[src/rtl/ftdi_rx_bridge.sv]
// rtl/ftdi_rx_bridge.sv - FT2232H sync-245 receive front end with elastic byte buffer
//
// Drains bytes from the FTDI synchronous FIFO into a DEPTH-entry buffer and
// presents the head byte to the command parser as a valid/ack stream.
//
// Ports:
//   clk          system clock (FTDI CLKOUT domain)
//   nreset       synchronous reset, active low
//   ftdi_data    FTDI D[7:0], driven by the FTDI while OE# is low
//   ftdi_rxf_n   low when the FTDI holds a byte
//   ftdi_oe_n    FTDI output enable, active low, registered
//   ftdi_rd_n    FTDI read strobe, active low, registered
//   out_data     head byte of the buffer
//   out_valid    buffer non-empty
//   out_ack      consumer takes the head byte this cycle
//   level        current buffer occupancy, 0..DEPTH
//   overflow     sticky: a byte arrived while the buffer was full
module ftdi_rx_bridge #(
  parameter int DEPTH  = 8,
  parameter int MARGIN = 1
) (
  input  logic                     clk,
  input  logic                     nreset,
  input  logic [7:0]               ftdi_data,
  input  logic                     ftdi_rxf_n,
  output logic                     ftdi_oe_n,
  output logic                     ftdi_rd_n,
  output logic [7:0]               out_data,
  output logic                     out_valid,
  input  logic                     out_ack,
  output logic [$clog2(DEPTH):0]   level,
  output logic                     overflow
);

  localparam int AW = $clog2(DEPTH);
  localparam int LW = AW + 1;

  // A burst may start only with enough room for the read that is in flight
  // when the stop decision is taken; it stops once MARGIN entries remain.
  localparam logic [LW-1:0] START_MAX = LW'(DEPTH - MARGIN - 2);
  localparam logic [LW:0]   STOP_AT   = (LW + 1)'(DEPTH - MARGIN);
  localparam logic [LW-1:0] FULL      = LW'(DEPTH);

  typedef enum logic [1:0] {
    S_IDLE,
    S_OE,
    S_READ,
    S_STOP
  } state_t;

  state_t          state;
  state_t          state_nxt;
  logic            push;
  logic            pop;
  logic            full;
  logic            wr_en;
  logic [AW-1:0]   wr_ptr;
  logic [AW-1:0]   rd_ptr;
  logic [LW:0]     level_after;
  logic [7:0]      mem [DEPTH];

  assign out_valid   = (level != '0);
  assign out_data    = mem[rd_ptr];
  assign pop         = out_valid && out_ack;
  assign full        = (level == FULL);
  // A push into a full buffer is only accepted when the head leaves on the same edge.
  assign wr_en       = push && (!full || pop);
  assign level_after = {1'b0, level} + {{LW{1'b0}}, push} - {{LW{1'b0}}, pop};

  always_comb begin
    state_nxt = state;
    push      = 1'b0;
    case (state)
      S_IDLE: begin
        if (!ftdi_rxf_n && level <= START_MAX) state_nxt = S_OE;
      end
      S_OE: begin
        state_nxt = S_READ;
      end
      S_READ: begin
        push = !ftdi_rxf_n;
        if (ftdi_rxf_n || level_after >= STOP_AT) state_nxt = S_STOP;
      end
      S_STOP: begin
        state_nxt = S_IDLE;
      end
      default: begin
        state_nxt = S_IDLE;
      end
    endcase
  end

  always_ff @(posedge clk) begin
    if (!nreset) begin
      state     <= S_IDLE;
      ftdi_oe_n <= 1'b1;
      ftdi_rd_n <= 1'b1;
    end else begin
      state     <= state_nxt;
      // Strobes are decoded from the next state so they switch together with it.
      ftdi_oe_n <= (state_nxt == S_IDLE);
      ftdi_rd_n <= (state_nxt != S_READ);
    end
  end

  always_ff @(posedge clk) begin
    if (!nreset) begin
      wr_ptr   <= '0;
      rd_ptr   <= '0;
      level    <= '0;
      overflow <= 1'b0;
    end else begin
      if (wr_en) wr_ptr <= wr_ptr + 1'b1;
      if (pop)   rd_ptr <= rd_ptr + 1'b1;
      if (wr_en && !pop)      level <= level + 1'b1;
      else if (!wr_en && pop) level <= level - 1'b1;
      if (push && full && !pop) overflow <= 1'b1;
    end
  end

  // Buffer storage carries no reset; a reset edge never writes it.
  always_ff @(posedge clk) begin
    if (nreset && wr_en) mem[wr_ptr] <= ftdi_data;
  end

endmodule
[config.mk]
export PLATFORM = asap7
export DESIGN_NAME = ftdi_rx_bridge
export DESIGN_NICKNAME = d
export VERILOG_FILES = /design/src/rtl/ftdi_rx_bridge.sv
export SDC_FILE = /design/constraint.sdc
export NUM_CORES = 1
export LEC_CHECK = 0
export CORE_MARGIN = 1
export CORE_UTILIZATION = 65
export CORNER = TC
export DETAILED_ROUTE_END_ITERATION = 8
export DONT_BUFFER_PORTS = 1
export PLACE_DENSITY = 0.95
export SYNTH_ARGS = -nofsm -noshare
export SYNTH_HDL_FRONTEND = slang
export SYNTH_SLANG_ARGS = --single-unit
[constraint.sdc]
# times in ps, capacitances in fF
create_clock -name clk -period 1080 [get_ports clk]
set_clock_uncertainty 5 [all_clocks]
set_input_delay 108 -clock clk [delete_from_list [all_inputs] [get_ports clk]]
set_output_delay 108 -clock clk [all_outputs]
set_load 2 [all_outputs]
==> metrics, run 1 <==
average cell area after synthesis=0.130 um2; cell area after synthesis=58.0 um2; Finish-stage setup viols=0; post-route clock period utilization=54.3%; CP max FO=33; DRC violations left=0; CTS Root Cell=BUFx2; CTS Hold Buffers Added=0; Tot GR Track Use=8.97%; WS Path Type=reg -> out; CP startpoint kind=register; Design Area, Final=58.9 um2; Fin. Hold Viols=0; non-filler cells, final=501; switching pwr=0.0000940 W; num rows=34; DP Area=57.4 um2; Ports=28; vias per cell=7.41; Hold Path Class=in -> reg; pwr/cell area=4750 nW/um2; clock power share=18.7%; Reg area=23.9 um2; most common cell after layout, fill and taps aside=DFFHQNx1; clock buffer depth=2; Peak supply drop=1.36 mV; final setup TNS=0 ps; Design Power=0.000280 W; chip width=11.4 um; number of synthesized register bits=82; Req. time, crit path=967 ps; DR WL/cell=1.88 um; Pleak=54.6 nW; first-pass iteration count of the detailed router=3; Fill cells=424; Max-slew headroom=26.7%; DP HPWL=641 um; largest net degree at the start of global routing=42; first-pass GRT wire length=1550 um; TritonCTS buffer count=9; Max H-tree Level=3; Resized Gates After CTS=0; register area share after synthesis=41.2%; 1st-iter DRT viols=104; Die Y=11.4 um; total of warnings raised by yosys=1; GPL Wtd Cong=0.529; overall routed net length=942 um; Post-Syn Instances=447; setup bufs post-CTS=0; min Tclk post-route=587 ps; Clock Sinks=82; commonest cells after routing, fill and taps aside=DFFHQNx1, NAND2x1, OA21x2; final setup margin=493 ps; area of the multi-input gates=29.4 um2; Net Sw Frac=33.6%; Crit. End Element=output port; Max-Cap Viols=0; Initial Utilization=67.2%; Placed Cells=486; Final nets=443; share of cells above drive strength 1=30.5%; unrepaired setup endpoints after global routing=no; sequential power share=43.7%; core area=86.3 um2; Worst-path clk slew=42 ps; post-synth net total=461; Ant. Diodes=0; area grow syn2layout=1.58%; CP arrival=474 ps; total gr overflow=0; internal power=0.000186 W; status=completed; Slew @ Worst Pin=235 ps; Comb pwr share=37.6%; Port Buf Inserts=0; worst slack, placed=580 ps; Vias=3,714; Skew-Pair Late Insertion Delay=67 ps; max-slew violations=0; Die ar.=131 um2; CTS tree=done; FMAX=1700 MHz; post-route ant nets=0; Synth cell types=30; vias in the first global route=3,425
[sequential cells by signal, indices dropped and copies added, names as in the netlist, named ones only]
| signal | cells |
|---|---|
| rd_ptr | 3 |
| overflow | 1 |
| level | 4 |
| mem | 64 |
| ftdi_oe_n | 1 |
| ftdi_rd_n | 1 |
| wr_ptr | 3 |
| state | 2 |
[power by group through the flow]
stage | sequential (W) | clock [W] | combinational, W
2_1_floorplan | 0.000122 | 0 | 0.000103
3_3_place_gp | 0.000126 | 0 | 0.000104
3_5_place_dp | 0.000127 | 0 | 0.000105
4_1_cts | 0.000122 | 0.0000527 | 0.000105
5_1_grt | 0.000123 | 0.0000556 | 0.000109
6_report | 0.000122 | 0.0000523 | 0.000105
[layer usage]
layer  global-route usage, %  wire length (um)  share of wire [%]
M7                         0                 0                  0
M6                         0                 0                  0
M5                      2.89                30                3.2
M4                      2.68                81                8.6
M3                      18.4               479                 51
M2                      19.7               351                 37
[final cells by class]
cell class / count / area share (%)
multi-input combinational: 290 / 50.0
sequential: 82 / 40.6
tap: 68 / 3.37
inverter: 45 / 3.34
clock buffer: 10 / 1.86
clock inverter: 5 / 0.742
timing repair buffer: 1 / 0.148
[critical path, cell delays in order, from the launching register on]
cell and delay, ps:
DFFHQNx1 150, INVx1 115, OA211x2 77, OR3x1 31, OA21x2 22
[path summary, 6_finish.rpt]
kind	startpoint	end	slack, ps	cells past startpoint
max	register	out_data[2]	493	4
max reg2reg	level[2]$_SDFFE_PN0P_	level[3]$_SDFFE_PN0P_	678	10
min	nreset	ftdi_oe_n$_SDFF_PN1_	26	1
min reg2reg	mem[6][4]$_DFFE_PP_	mem[6][4]$_DFFE_PP_	58	2
[stage by stage]
step | hold WS (ps) | utilization, %
floorplan | 58.7 | -
CTS | 22.8 | 68.3
finish | 26.1 | 68.3
global placement | 59.9 | 66.5
detailed placement | 60.2 | 66.5
global route | 19.4 | 68.3
[Yosys cell counts]
master / count / area, um2
XOR2x2: 3 / 0.481
NAND3x1: 1 / 0.160
FAx1: 2 / 0.408
INVx1: 45 / 1.97
OR4x1: 6 / 0.612
AO21x1: 28 / 2.45
AOI211x1: 1 / 0.175
NOR2x1: 27 / 2.36
OR2x2: 10 / 0.875
OR5x1: 2 / 0.233
AND5x2: 3 / 0.875
AND3x1: 7 / 0.612
OA21x2: 52 / 5.31
AND4x1: 1 / 0.102
DFFHQNx1: 82 / 23.9
BUFx6f: 5 / 0.729
OAI21x1: 9 / 1.05
XNOR2x2: 4 / 0.642
OR3x1: 13 / 1.14
NAND2x1: 69 / 6.04
NAND3x2: 1 / 0.292
BUFx2: 18 / 1.31
BUFx3: 6 / 0.525
AOI21x1: 4 / 0.467
AO22x1: 2 / 0.262
AND5x1: 2 / 0.233
OA211x2: 28 / 3.27
AO21x2: 6 / 0.612
AND2x2: 9 / 0.787
BUFx4f: 1 / 0.117
[kinds of logic (layout without fill, tap and decap cells)]
group	Yosys count	after routing	share of synthesized area (%)
buf+inv	75	61	8.02
xor+xnor	7	7	1.94
simple gates	151	151	24.7
compound gates	130	130	23.4
fa+ha+maj	2	2	0.704
flops	82	82	41.2
Note: power is estimated with default switching activity, not from simulation.
==> run 2: changes to the inputs <==
--- a/config.mk
+++ b/config.mk
@@ -6,11 +6,11 @@
 export NUM_CORES = 1
 export LEC_CHECK = 0
 export CORE_MARGIN = 1
-export CORE_UTILIZATION = 65
+export CORE_UTILIZATION = 63
 export CORNER = TC
 export DETAILED_ROUTE_END_ITERATION = 8
 export DONT_BUFFER_PORTS = 1
-export PLACE_DENSITY = 0.95
+export PLACE_DENSITY = 0.93
 export SYNTH_ARGS = -nofsm -noshare
 export SYNTH_HDL_FRONTEND = slang
 export SYNTH_SLANG_ARGS = --single-unit
==> constraint.sdc (replaced) <==
# times in ps, capacitances in fF
create_clock -name clk -period 610 [get_ports clk]
set_clock_uncertainty 5 [all_clocks]
set_input_delay 61 -clock clk [delete_from_list [all_inputs] [get_ports clk]]
set_output_delay 61 -clock clk [all_outputs]
set_load 2 [all_outputs]
==> run 2 against run 1 <==
Non-clock buffer count increased by 11; setup slack got worse by 330 ps; clock-buffer cell count increased by 3; final cell count increased by 2.8%; hold slack got worse by 13 ps; cell area increased by 2.5%; utilization decreased by 1.5 points; sequential share of layout area decreased by 0.98 points; largest cell class unchanged; largest power group unchanged.
==> metrics, run 2 (same netlist as run 1, synthesis figures left out) <==
status=completed; Max-slew headroom=51.0% (+24 points); hold_sp=ftdi_data[7]; vias in the first global route=3,439 (+0.41%); non-filler cells, final=515 (+2.8%); Initial Utilization=64.2% (-3.0 points); final design utilization=66.8% (-1.5 points); min Tclk post-route=449 ps; core area=90.3 um2 (+4.7%); Ant. Diodes=0 (unchanged); total gr overflow=0 (unchanged); most common cell after layout, fill and taps aside=DFFHQNx1; GPL Wtd Cong=0.549 (+3.8%); WS Path Type=reg -> out; Crit. End Element=output port; Tot GR Track Use=8.92% (-0.055 points); Hold Path Class=in -> reg; Design Power=0.000522 W (+86%); Biggest register=mem; Vias=3,673 (-1.1%); Resized Gates After CTS=0 (unchanged); first-pass iteration count of the detailed router=3 (unchanged); Largest register FFs=64 (unchanged); clock buffer depth=2 (unchanged); Req. time, crit path=544 ps (-423 ps); DRC violations left=0 (unchanged); CTS tree=done; Clock Sinks=82 (unchanged); Die Y=11.6 um (+1.3%); num rows=35 (+2.9%); setup bufs post-CTS=0 (unchanged); FMAX=2230 MHz; commonest cells after routing, fill and taps aside=DFFHQNx1, NAND2x1, OA21x2; area grow syn2layout=4.10%; Final nets=454 (+2.5%); Pleak=56.4 nW (+3.4%); overall routed net length=946 um (+0.42%); largest net degree at the start of global routing=34 (-19%); Finish-stage setup viols=0 (unchanged); chip width=11.6 um (+1.3%); DP HPWL=622 um (-2.9%); share of cells above drive strength 1=32.4% (+1.9 points); Placed Cells=489 (+0.62%); max-slew violations=0 (unchanged); Max H-tree Level=3 (unchanged); vias per cell=7.13 (-3.8%); largest registers=mem (64), level (4); CTS Hold Buffers Added=10 (+10); CP max FO=33 (unchanged); Port Buf Inserts=0 (unchanged); first-pass GRT wire length=1570 um (+1.0%); Worst-path clk slew=46 ps (+3 ps); 1st-iter DRT viols=89 (-14%); reg2reg start=level[2]$_SDFFE_PN0P_; Ports=28 (unchanged); final setup TNS=0 ps (unchanged); Slew @ Worst Pin=157 ps (-77.7 ps); CP arrival=383 ps (-91 ps); Die ar.=134 um2 (+2.6%); TritonCTS buffer count=9 (unchanged); Max-Cap Viols=0 (unchanged); pwr/cell area=8640 nW/um2 (+82%); Skew-Pair Late Insertion Delay=66 ps (about the same); Peak supply drop=3.61 mV (+170%); unrepaired setup endpoints after global routing=no; Fin. Hold Viols=0 (unchanged); CP startpoint kind=register; Fill cells=426 (+0.47%); post-route clock period utilization=73.6%; post-route ant nets=0 (unchanged); DR WL/cell=1.84 um (-2.3%); CTS Root Cell=BUFx2
## run 2: changes by cell type in the layout (fill, tap and decap cells not counted)
cell / delta
INVx5: -1
INVx3: -1
BUFx4f: +1
BUFx10: +1
BUFx24: +1
BUFx2: +10
BUFx3: +1
## run 2: final cells by class
type	instances	area, um2	area share [%]
Clock buffer	13	1.85	3.07
Inverter	45	1.97	3.26
Sequential cell	82	23.9	39.6
Multi-Input combinational cell	290	29.4	48.8
Clock inverter	3	0.262	0.435
Tap cell	70	2.04	3.38
Timing Repair Buffer	12	0.904	1.50
## run 2: path summary, 6_finish.rpt
| kind | slack (ps) | depth (start not counted) | endpoint |
|---|---|---|---|
| max | 161 | 5 | out_data[1] |
| min | 13 | 2 | mem[0][7]$_DFFE_PP_ |
| max reg2reg | 204 | 10 | level[3]$_SDFFE_PN0P_ |
| min reg2reg | 58 | 2 | mem[6][4]$_DFFE_PP_ |
## run 2: report_power, final
group	switching (W)	leakage [nW]	internal (W)	total [W]
clock	0.0000572	2.80	0.0000595	0.000117
sequential	0.0000238	17.7	0.000193	0.000217
combinational	0.0000868	35.9	0.000101	0.000188
total	0.000168	56.4	0.000354	0.000522
## run 2: per-layer routing
metal	track usage, %	wire, um
M5	2.75	20
M2	20.0	351
M6	0	0
M4	2.25	87
M7	0	0
M3	18.4	487
## run 2: through the flow
| stage | hold WS [ps] | cell area [um2] | setup slack [ps] |
|---|---|---|---|
| 2_1_floorplan | 58.7 | 58.0 | 236 |
| 3_3_place_gp | 54.7 | 57.5 | 221 |
| 3_5_place_dp | 55.4 | 57.5 | 212 |
| 4_1_cts | 12.1 | 60.4 | 161 |
| 5_1_grt | 8.01 | 60.4 | 146 |
| 6_report | 13.3 | 60.4 | 161 |
## run 2: worst max-delay path, cell delays in order, from the launching register on
cell	delay, ps
DFFHQNx1	57
BUFx3	49
INVx1	80
OA211x2	70
OR3x1	30
OA21x2	23
==> run 3: changes to the inputs <==
--- a/config.mk
+++ b/config.mk
@@ -5,6 +5,7 @@
 export SDC_FILE = /design/constraint.sdc
 export NUM_CORES = 1
 export LEC_CHECK = 0
+export ABC_AREA = 1
 export CORE_MARGIN = 1
 export CORE_UTILIZATION = 63
 export CORNER = TC
==> constraint.sdc (replaced) <==
# times in ps, capacitances in fF
create_clock -name clk -period 450 [get_ports clk]
set_clock_uncertainty 5 [all_clocks]
set_input_delay 45 -clock clk [delete_from_list [all_inputs] [get_ports clk]]
set_output_delay 45 -clock clk [all_outputs]
set_load 2 [all_outputs]
==> run 3 against run 2 <==
Die area barely moved; cell area rose by 1.4%; sequential share of layout area fell by 0.56 points; first-iteration DRC count rose by 29%; power rose by 36%.
==> metrics, run 3 <==
post-route clock period utilization=87.3%; Peak supply drop=3.31 mV (-8.3%); switching pwr=0.000274 W (+63%); number of synthesized register bits=82 (unchanged); post-route ant nets=0 (unchanged); Hold Path Class=in -> reg; Skew-Pair Late Insertion Delay=71 ps (+4 ps); Ports=28 (unchanged); Ant. Diodes=0 (unchanged); Pleak=55.3 nW (-2.0%); Design Area, Final=61.2 um2 (+1.4%); post-synth top area share=41.2% (about the same); Vias=3,783 (+3.0%); Finish-stage setup viols=0 (unchanged); Design Power=0.000712 W (+36%); GPL Wtd Cong=0.546 (-0.57%); post-synth net total=466 (+1.1%); most common cell after layout, fill and taps aside=AO21x1; WS Path Type=reg -> out; final setup TNS=0 ps (unchanged); vias per cell=7.04 (-1.2%); Resized Gates After CTS=0 (unchanged); overall routed net length=990 um (+4.7%); main flop type after synthesis=DFFHQNx1; CP max FO=32 (-3.0%); pwr/cell area=11,600 nW/um2 (+34%); CTS Root Cell=BUFx2; Max H-tree Level=3 (unchanged); share of cells above drive strength 1=19.7% (-13 points); Comb pwr share=39.3% (+3.3 points); Biggest register=mem; total gr overflow=0 (unchanged); core area=90.3 um2 (unchanged); final design utilization=67.8% (+0.95 points); max-slew violations=0 (unchanged); Final nets=476 (+4.8%); min Tclk post-route=393 ps; Slew @ Worst Pin=235 ps (+77.8 ps); Net Sw Frac=38.5% (+6.4 points); Clock Sinks=82 (unchanged); Initial Utilization=64.2% (about the same); ranking of synthesized cells by area=DFFHQNx1, AO21x1, NOR2x1; Port Buf Inserts=0 (unchanged); register area share after synthesis=41.2% (about the same); Largest register FFs=64 (unchanged); largest registers=mem (64), level (4); CTS tree=done; Die ar.=134 um2 (about the same); first-pass GRT wire length=1620 um (+3.1%); clock power share=19.4% (-3.0 points); Req. time, crit path=400 ps (-144 ps); Tot GR Track Use=9.21% (+0.29 points); average cell area after synthesis=0.128 um2 (-1.1%); clock buffer depth=2 (unchanged); commonest cells after routing, fill and taps aside=AO21x1, DFFHQNx1, NOR2x1; Post-Syn Instances=452 (+1.1%); count leader, synth=AO21x1; DR WL/cell=1.84 um (+0.36%); CP startpoint kind=register; share of synthesized registers carrying an async set or reset=0% (unchanged); CP arrival=343 ps (-40 ps); setup bufs post-CTS=0 (unchanged); area grow syn2layout=5.53%; vias in the first global route=3,595 (+4.5%); Max-slew headroom=26.7% (-24 points); unrepaired setup endpoints after global routing=no; first-pass iteration count of the detailed router=3 (unchanged); Die Y=11.6 um (about the same); DP HPWL=649 um (+4.4%); cell area after synthesis=58.0 um2 (about the same); Synth cell types=29 (-3.3%); reg2reg start=level[1]$_SDFFE_PN0P_; total of warnings raised by yosys=1 (unchanged); hold_sp=ftdi_rxf_n; TritonCTS buffer count=9 (unchanged); Fin. Hold Viols=0 (unchanged); Crit. End Element=output port; Fill cells=416 (-2.3%); 1st-iter DRT viols=115 (+29%); internal power=0.000437 W (+24%); Max-Cap Viols=0 (unchanged); Yosys top cell by area=DFFHQNx1; largest net degree at the start of global routing=33 (-2.9%); Worst-path clk slew=46 ps (about the same); num rows=35 (unchanged); DRC violations left=0 (unchanged); sequential power share=41.3% (-0.3 points); status=completed; DP Area=56.8 um2 (-1.3%); chip width=11.6 um (about the same); Post-synth top cells=AO21x1, DFFHQNx1, NOR2x1; FMAX=2550 MHz
run 3: cell families after synthesis:
family	synth area share (%)
fa+ha+maj	0.704
compound gates	27.7
flops	41.2
xor+xnor	0.553
buf+inv	9.12
simple gates	20.7
run 3: worst paths after layout:
kind	endpoint	slack [ps]	cells past startpoint
min	ftdi_rd_n$_SDFF_PN1_	5	6
max reg2reg	level[3]$_SDFFE_PN0P_	59	11
max	out_data[3]	57	5
min reg2reg	mem[0][6]$_DFFE_PP_	46	1
run 3: power groups by stage:
stage | clock, W | combinational, W | sequential (W)
4_1_cts | 0.000138 | 0.000279 | 0.000294
2_1_floorplan | 0 | 0.000268 | 0.000296
3_5_place_dp | 0 | 0.000271 | 0.000304
6_report | 0.000138 | 0.000280 | 0.000294
5_1_grt | 0.000145 | 0.000292 | 0.000296
3_3_place_gp | 0 | 0.000267 | 0.000303
run 3: layout make-up:
type / instances / area (um2) / area share [%]
Multi-Input combinational cell: 303 / 28.8 / 47.1
Sequential cell: 82 / 23.9 / 39.0
Timing Repair Buffer: 34 / 2.61 / 4.26
Tap cell: 70 / 2.04 / 3.33
Inverter: 32 / 1.50 / 2.45
Clock inverter: 6 / 1.25 / 2.05
Clock buffer: 10 / 1.09 / 1.79
run 3: layer usage:
| metal | vias up | global-route usage (%) | wire length [um] |
|---|---|---|---|
| M1 | 1501 | - | - |
| M2 | 2039 | 20.0 | 345 |
| M3 | 220 | 19.6 | 507 |
| M4 | 23 | 2.96 | 120 |
| M5 | 0 | 2.27 | 16 |
| M6 | 0 | 0 | 0 |
| M7 | - | 0 | 0 |
run 3: repair_timing:
action                     in CTS  in global routing
hold buffers                   28                  1
setup endpoints to repair       0                  0
hold endpoints to repair       82                  1
run 3: stage by stage:
step / instances / worst slack [ps] / hold slack (ps)
2_1_floorplan: 452 / 81.3 / 46.4
3_3_place_gp: 492 / 72.9 / 37.8
3_5_place_dp: 492 / 60.2 / 37.8
4_1_cts: 536 / 58.0 / 1.45
5_1_grt: 537 / 41.8 / 0.591
6_report: 537 / 57.1 / 4.98
run 3: worst max-delay path, stage by stage, from the launching register on:
cell and delay, ps:
DFFHQNx1 63, INVx1 86, AO21x1 50, AO21x1 23
AO21x1 24, NAND2x1 21
